===== src/rtl/mod_counter_pkg.sv =====
// mod_counter_pkg: shared direction type and prescaler sizing helper for mod_counter
package mod_counter_pkg;
  typedef enum logic {DIR_DOWN = 1'b0, DIR_UP = 1'b1} dir_e;
  function automatic int pre_width(input int prescale);
    return (prescale <= 2) ? 1 : $clog2(prescale);
  endfunction
endpackage


===== src/rtl/mod_counter_if.sv =====
// mod_counter_if: control inputs and count/status outputs of mod_counter
interface mod_counter_if #(parameter int WIDTH = 8);
  logic enable;
  logic up;
  logic clear;
  logic load;
  logic [WIDTH-1:0] load_value;
  logic [WIDTH-1:0] count;
  logic tc;
  logic overflow;
  logic underflow;
  modport master(output enable, up, clear, load, load_value, input count, tc, overflow, underflow);
  modport slave(input enable, up, clear, load, load_value, output count, tc, overflow, underflow);
endinterface


===== src/rtl/mod_counter_tick_prescaler.sv =====
// tick_prescaler: emits a one-cycle step every PRESCALE enabled cycles
module tick_prescaler
  import mod_counter_pkg::*;
#(
  parameter int PRESCALE = 1
) (
  input  logic clk,
  input  logic reset,
  input  logic enable,
  input  logic restart,
  output logic step
);
  if (PRESCALE == 1) begin : g_direct
    logic unused;
    assign unused = ^{clk, reset, restart};
    assign step = enable;
  end else begin : g_cnt
    localparam int PW = pre_width(PRESCALE);
    localparam logic [PW-1:0] LAST = PW'(PRESCALE - 1);
    logic [PW-1:0] pre_cnt;
    always_ff @(posedge clk)
      if (reset || restart) pre_cnt <= '0;
      else if (enable) pre_cnt <= (pre_cnt == LAST) ? '0 : pre_cnt + 1'b1;
    assign step = enable && (pre_cnt == LAST);
  end
endmodule


===== src/rtl/mod_counter.sv =====
// mod_counter: up/down modulo counter with wrap/saturate, load/clear, prescaler and tc/overflow flags
module mod_counter
  import mod_counter_pkg::*;
#(
  parameter int WIDTH = 8,
  parameter longint unsigned MAX_VALUE = (64'd1 << WIDTH) - 64'd1,
  parameter int PRESCALE = 1,
  parameter int SATURATE = 0
) (
  input logic clk,
  input logic reset,
  mod_counter_if.slave bus
);
  localparam logic [WIDTH-1:0] MAXV = WIDTH'(MAX_VALUE);
  logic step, up_step, at_max, at_min;
  logic [WIDTH-1:0] clamped, up_nx, dn_nx;
  dir_e dir;
  tick_prescaler #(.PRESCALE(PRESCALE)) u_pre (
    .clk(clk),
    .reset(reset),
    .enable(bus.enable),
    .restart(bus.clear | bus.load),
    .step(step)
  );
  assign dir = dir_e'(bus.up);
  assign up_step = (dir == DIR_UP);
  // Boundaries are compared explicitly since MAX_VALUE need not be all ones
  always_comb begin
    at_max = (bus.count == MAXV);
    at_min = (bus.count == '0);
    clamped = (bus.load_value > MAXV) ? MAXV : bus.load_value;
    up_nx = at_max ? ((SATURATE != 0) ? MAXV : '0) : bus.count + 1'b1;
    dn_nx = at_min ? ((SATURATE != 0) ? '0 : MAXV) : bus.count - 1'b1;
  end
  always_ff @(posedge clk)
    if (reset || bus.clear) begin
      bus.count <= '0;
      bus.tc <= 1'b0;
      bus.overflow <= 1'b0;
      bus.underflow <= 1'b0;
    end else if (bus.load) begin
      bus.count <= clamped;
      bus.tc <= 1'b0;
    end else begin
      if (step) bus.count <= up_step ? up_nx : dn_nx;
      bus.tc <= step && (up_step ? at_max : at_min);
      bus.overflow <= bus.overflow | (step && up_step && at_max);
      bus.underflow <= bus.underflow | (step && !up_step && at_min);
    end
endmodule

===== src/flat_wrapper.sv =====
// flat-port wrapper written by rule: the top's interface ports become plain ports
module mod_counter_flat import mod_counter_pkg::*;
#(
  parameter int WIDTH = 8,
  parameter longint unsigned MAX_VALUE = (64'd1 << WIDTH) - 64'd1,
  parameter int PRESCALE = 1,
  parameter int SATURATE = 0
)
  (clk, reset, bus_enable, bus_up, bus_clear, bus_load, bus_load_value, bus_count, bus_tc, bus_overflow, bus_underflow);
  mod_counter_if #(.WIDTH(WIDTH)) bus_i ();
  input logic clk;
  input logic reset;
  input wire logic [$bits(bus_i.enable)-1:0] bus_enable;
  input wire logic [$bits(bus_i.up)-1:0] bus_up;
  input wire logic [$bits(bus_i.clear)-1:0] bus_clear;
  input wire logic [$bits(bus_i.load)-1:0] bus_load;
  input wire logic [$bits(bus_i.load_value)-1:0] bus_load_value;
  output wire logic [$bits(bus_i.count)-1:0] bus_count;
  output wire logic [$bits(bus_i.tc)-1:0] bus_tc;
  output wire logic [$bits(bus_i.overflow)-1:0] bus_overflow;
  output wire logic [$bits(bus_i.underflow)-1:0] bus_underflow;
  assign bus_i.enable = bus_enable;
  assign bus_i.up = bus_up;
  assign bus_i.clear = bus_clear;
  assign bus_i.load = bus_load;
  assign bus_i.load_value = bus_load_value;
  assign bus_count = bus_i.count;
  assign bus_tc = bus_i.tc;
  assign bus_overflow = bus_i.overflow;
  assign bus_underflow = bus_i.underflow;
  mod_counter #(.WIDTH(WIDTH), .MAX_VALUE(MAX_VALUE), .PRESCALE(PRESCALE), .SATURATE(SATURATE)) u_core (.clk(clk), .reset(reset), .bus(bus_i));
endmodule

===== config.mk =====
export PLATFORM = ihp-sg13g2
export DESIGN_NAME = mod_counter_flat
export DESIGN_NICKNAME = d
export VERILOG_FILES = /design/src/rtl/mod_counter_pkg.sv /design/src/rtl/mod_counter_if.sv /design/src/rtl/mod_counter_tick_prescaler.sv /design/src/rtl/mod_counter.sv /design/src/flat_wrapper.sv
export SDC_FILE = /design/constraint.sdc
export NUM_CORES = 1
export LEC_CHECK = 0
export BUFFER_PORTS_ARGS = -buffer_cell sg13g2_buf_4
export CORE_AREA = 22 22 85 88
export CTS_BUF_LIST = sg13g2_buf_8
export CTS_CLUSTER_DIAMETER = 30
export CTS_CLUSTER_SIZE = 7
export DETAILED_ROUTE_END_ITERATION = 8
export DIE_AREA = 0 0 107 110
export PLACE_DENSITY = 0.67
export REMOVE_ABC_BUFFERS = 1
export SYNTH_ARGS = -nofsm -noshare
export SYNTH_HDL_FRONTEND = slang
export SYNTH_HIERARCHICAL = 1
export SYNTH_SLANG_ARGS = --single-unit

===== constraint.sdc =====
create_clock -name clk -period 1.05 [get_ports clk]
set_clock_uncertainty 0.05 [all_clocks]
set_input_delay 0.315 -clock clk [delete_from_list [all_inputs] [get_ports clk]]
set_output_delay 0.315 -clock clk [all_outputs]
set_load 0.005 [all_outputs]

==> results of run 1 <==
[sequential cells by signal, indices dropped and copies added (netlist names)]
name,count
u_core/bus.count,8
u_core/bus.overflow,1
u_core/bus.tc,1
u_core/bus.underflow,1
[cell type report]
cell class / count / area share
multi-input combinational: 67 / 0.368
sequential: 11 / 0.280
timing repair buffer: 44 / 0.257
tie: 11 / 0.0412
clock buffer: 3 / 0.0365
inverter: 5 / 0.0140
clock inverter: 1 / 0.00281
[placed cells by master (no fill, tap or decap), drive strengths merged, types with 2 or more instances in the layout]
master  count
dfrbpq     11
tiehi      11
or3         3
nor2b       2
and2        2
buf        47
nor3        4
and3        2
nand2       8
nor2        5
nand4       4
nor4        2
mux2        2
o21ai       8
inv         6
a21oi       8
and4        3
nand3       6
xor2        3
[metrics by stage]
stage,total power (uW),setup slack (ps),cell area (um^2),hold slack [ps],cells
floorplan,663,31.1,1360,226,94
CTS,1070,15.9,1930,250,142
global placement,745,-98.0,1860,233,138
global route,1110,2.89,1940,274,142
finish,1070,47.4,1940,244,142
detailed placement,749,-104,1860,241,138
[worst min-delay path by stage]
stage	start	endpoint	slack [ps]	depth (start not counted)
floorplan	u_core/bus.overflow	u_core/bus.overflow	230	2
detailed placement	u_core/bus.underflow	u_core/bus.underflow	240	2
global placement	u_core/bus.underflow	u_core/bus.underflow	230	2
finish	u_core/bus.underflow	u_core/bus.underflow	240	2
global route	u_core/bus.overflow	u_core/bus.overflow	270	2
CTS	u_core/bus.underflow	u_core/bus.underflow	250	2
[where the power goes]
group / switching, uW / internal, uW
combinational: 68.2 / 79.1
sequential: 9.67 / 588
clock: 107 / 213
[per-layer routing]
layer,vias to the layer above,share of wire,wire length [um]
Metal5,-,0,0
Metal4,0,0.025,75
Metal3,19,0.41,1200
Metal2,305,0.57,1670
Metal1,425,-,-
[worst register-to-register path, stage by stage (launching register included)]
cell	delay [ps]
dfrbpq_2	200
nor4_2	140
buf_2	130
nand4_1	160
and3_1	130
nor3_2	80
[what timing repair did]
| item | in CTS | in global routing |
|---|---|---|
| setup endpoints to repair | 0 | 3 |
| setup buffers | 0 | 0 |
| resized for setup | 0 | 3 |
==> metrics.yaml, run 1 <==
yosys:
  netlist_area_um2: 1330
  syn_area_per_cell_um2: 14.9
  synthCells: 89
  ys_warn_count: 5
timing:
  slew_headroom: 0.923
  fmax_mhz: 997
  tightest_slew_ps: 192
  rsz0062_at_grt: "no"
  slew_violations: 0
  finalSetupViolCount: 0
  min_period_over_period: 0.955
  min_period_ps: 1000
  drv_fanout: 0
  finalHoldViolations: 0
  final.setup.tns_ps: 0
global_route:
  grt_pass1_vias: 791
  grt_use_metal3: 0.0554
  grt_max_degree: 8
  grt_util_metal4: 0
  grt_first_pass_wirelength_um: 4950
  busiest_layer: "Metal2"
  grt_overflow: 0
  use_metal2: 0.104
  grtUsageTotal: 0.0385
  antenna_found_initial: 0
clocking:
  clock-sinks: 11
  cts_buffers: 3
  cts_tree: "done"
  cts-root-buf: "buf_8"
  clkLatencyLatePin_ps: 120
  cts_buffer_depth: 2
  htreeDepth: 1
  holdBufCountCts: 0
  clkSlewWorstSetupHoldPaths_ps: 30
layout:
  fin_util: 0.480
  ff_latch_area_um2: 543
  multi_input_area_um2: 713
  num_antenna_cells: 0
  drive_gt1_frac: 0.261
  fillCellCount: 245
  final_nets: 157
  synthToLayoutAreaGrowth_pct: 46.1
critical_path:
  critPathBufInv: 2
  path_class: "in2reg"
  cp-startpoint: "bus_up"
  reg2reg_to: "u_core/bus.count[6]"
  reg2reg_from: "u_core/bus.count[2]"
  arrival_ps: 950
  cp-endpoint: "u_core/bus.count[6]"
  critPathRequiredTime_ps: 1000
  critPathLaunchType: "input port"
  slowest_delay_ps: 150
  reg2reg_depth: 5
  cp_top_family: "simple AND/OR/NAND/NOR gates"
  path_depth: 6
  critPathSlowestCell: "nand4_1"
  r2r_slack_ps: 50
  crit_fanout: 6
  end_kind: "flip-flop"
  path_cells: "buf_4 > nor4_2 > buf_2 > nand4_1 > and3_1 > nor3_2"
floorplanning:
  io_pins: 25
  tap_cells: 0
  core_um2: 4040
  die-height_um: 110
  dieArea_um2: 11800
  initial_utilization: 0.328
  die_w_um: 107
  std_cell_rows: 17
flow_run:
  drv_cap: 0
placed_design:
  dp_hpwl_um: 2470
  io_buffer_count: 24
  gp_congestion: 0.483
detailed_routing:
  firstDrtPassIters: 4
  routedWlPerCell_um: 20.7
  via_per_inst: 5.27
  antenna_left: 0
  dr.first_iter.drc_count: 32
  vias: 749
  drc: 0
  drt_wl_total_um: 2950
power_and_ir_drop:
  p_leak_uw: 0.143
  max-vdd-ir-drop_uv: 2060
  powerDensity_nw_per_um2: 550
min_path:
  hold_class: "reg2reg"
run_status:
  outcome: "complete, no violations"
No activity file was read; power rests on OpenSTA's default activity.
==> run 2, diff against run 1 <==
--- a/config.mk
+++ b/config.mk
@@ -5,6 +5,7 @@
 export SDC_FILE = /design/constraint.sdc
 export NUM_CORES = 1
 export LEC_CHECK = 0
+export ABC_AREA = 1
 export BUFFER_PORTS_ARGS = -buffer_cell sg13g2_buf_4
 export CORE_AREA = 22 22 85 88
 export CTS_BUF_LIST = sg13g2_buf_8
==> run 2 against run 1 <==
Net effect:
- wire length rose by 9.0%
- largest cell class unchanged
- critical path depth did not move
- sequential power is 0.7% lower
- non-clock buffer count grew 4
- worst hold slack better by 11 ps
- sequential cell count did not move
- global-route usage is essentially flat
- synthesized area fell by 1.8%
- die area did not move
- setup slack improved by 6.5 ps
==> metrics.yaml, run 2 <==
run_status:
  outcome: "complete, no violations"
layout:
  drive_gt1_frac: 0.290  # +0.0298
  largest_register: "u_core/bus.count"
  synthToLayoutAreaGrowth_pct: 50.8
  num_antenna_cells: 0  # unchanged
  layoutNonFillerInstCount: 155  # +9.2%
  mostFrequentLayoutCells: "24 x buf_4, 21 x buf_1, 14 x inv_1"
  largest_register_ffs: 8  # unchanged
  fin_util: 0.486  # +0.00673
  fillCellCount: 251  # +2.4%
  layout_commonest_cell: "buf_4"
  final_nets: 170  # +8.3%
global_route:
  grt_first_pass_wirelength_um: 4810  # -2.9%
  antenna_found_initial: 0  # unchanged
  grt_max_degree: 9  # +1
  grt_overflow: 0  # unchanged
  grt_pass1_vias: 777  # -1.8%
  grtUsageTotal: 0.0387  # +0.000270
critical_path:
  crit_fanout: 4  # -2
  r2r_slack_ps: 50  # about the same
  path_class: "reg2reg"
  reg2reg_to: "u_core/bus.underflow"
  end_kind: "flip-flop"
  reg2reg_from: "u_core/bus.count[1]"
  critPathRequiredTime_ps: 1000  # about the same
  reg2reg_depth: 6  # +1
  arrival_ps: 940  # about the same
  critPathLaunchType: "flip-flop"
detailed_routing:
  drc: 0  # unchanged
  vias: 820  # +9.5%
  drt_wl_total_um: 3210  # +9.0%
  metal3_length_um: 1400  # +17%
  top_layer: "Metal5"
  metal2_length_um: 1690  # +1.4%
  dr_wl_metal4_um: 104  # +39%
  via_per_inst: 5.29  # +0.30%
  dr.first_iter.drc_count: 57  # +78%
  antenna_left: 0  # unchanged
  routedWlPerCell_um: 20.7  # -0.14%
  firstDrtPassIters: 4  # unchanged
min_path:
  hold_class: "reg2reg"
  holdPathStages: 2  # unchanged
  min_to: "u_core/bus.overflow"
  hold_start: "u_core/bus.overflow"
floorplanning:
  die_w_um: 107  # unchanged
  core_um2: 4040  # unchanged
  dieArea_um2: 11800  # unchanged
  io_pins: 25  # unchanged
  die-height_um: 110  # unchanged
  std_cell_rows: 17  # unchanged
  tap_cells: 0  # unchanged
  initial_utilization: 0.322  # -0.00584
flow_run:
  drv_cap: 0  # unchanged
timing:
  finalSetupViolCount: 0  # unchanged
  rsz0062_at_grt: "yes"
  slew_violations: 0  # unchanged
  final.setup.tns_ps: 0  # unchanged
  setup_slack_ps: 54.0  # +6.53 ps
  tightest_slew_ps: 198  # +5.26 ps
  slew_headroom: 0.921  # -0.00210
  min_period_ps: 996  # -6.53 ps
  finalHoldViolations: 0  # unchanged
  fmax_mhz: 1000  # +0.66%
  holdWs_ps: 255  # +10.9 ps
  drv_fanout: 0  # unchanged
  min_period_over_period: 0.949  # -0.00622
clocking:
  cts-root-buf: "buf_8"
  clkLatencyLatePin_ps: 130  # about the same
  cts_buffers: 3  # unchanged
  clkSlewWorstSetupHoldPaths_ps: 30  # about the same
  cts_tree: "done"
  clock-sinks: 11  # unchanged
  cts_buffer_depth: 2  # unchanged
  htreeDepth: 1  # unchanged
power_and_ir_drop:
  combPwrFrac: 0.142  # +0.004
  p_leak_uw: 0.140  # -2.1%
  clockPowerShare: 0.303  # +0.002
  p_sw_uw: 193  # +4.4%
  sequentialPowerShare: 0.555  # -0.006
  max-vdd-ir-drop_uv: 2610  # +26%
  powerDensity_nw_per_um2: 545  # -0.97%
  internal-power_uw: 877  # -0.42%
  p_sw_frac: 0.181  # +0.00686
yosys:
  ys_warn_count: 5  # unchanged
  netlist_area_um2: 1300  # -1.8%
  syn_area_per_cell_um2: 13.6  # -8.9%
  synthCells: 96  # +7.9%
placed_design:
  gp_congestion: 0.502  # +3.9%
  place_inst: 139  # +0.72%
  pre_cts_ws_ps: -40.4  # +63.2 ps
  dp_hpwl_um: 2490  # +0.68%
  io_buffer_count: 24  # unchanged
-- run 2: worst max path at each step --
stage / start / to / slack [ps] / cells after the start
after floorplan: reset / u_core/bus.overflow / 100 / 5
after global placement: bus_up / u_core/bus.tc / -20 / 7
after detailed placement: bus_up / u_core/bus.overflow / -40 / 7
after CTS: u_core/bus.count[2] / bus_count[2] / 50 / 2
after global routing: u_core/bus.count[1] / u_core/bus.count[4] / -40 / 9
final: u_core/bus.count[1] / u_core/bus.underflow / 50 / 6
-- run 2: worst max-delay path: stages, from the launching register on --
cell and delay [ps]:
dfrbpq_2 200, nor2_2 100, buf_2 100, nand4_1 160, inv_1 60, nand4_1 140
o21ai_1 70
-- run 2: final cells by class --
cell class,instances,area [um^2],area share
inverters,14,78.0,0.0397
clock buffers,3,70.8,0.0360
repair buffers,48,528,0.269
flip-flops and latches,11,543,0.276
tie cells,11,79.8,0.0406
multi-input cells,67,660,0.336
clock inverters,1,5.44,0.00277
-- run 2: what timing repair did --
action                     CTS  global route
setup endpoints to repair    0             7
setup buffers                0            12
gates resized for setup      0             6
hold buffers                 0             0
-- run 2: metrics by stage --
step	power (uW)	area, um^2
final	1070	1970
after global routing	1120	1970
after CTS	1060	1870
after detailed placement	738	1790
after global placement	735	1790
after floorplan	666	1350
-- run 2: power by group through the flow --
stage	logic, uW	registers (uW)	clock network (uW)
3_3_place_gp	136	599	0
3_5_place_dp	139	599	0
4_1_cts	140	594	329
5_1_grt	170	595	351
2_1_floorplan	66.9	599	0
6_report	152	594	325
-- run 2: metal layers --
layer,up-vias,GRT usage
Metal1,439,-
Metal2,357,0.0964
Metal3,22,0.0621
Metal4,2,0
Metal5,-,0
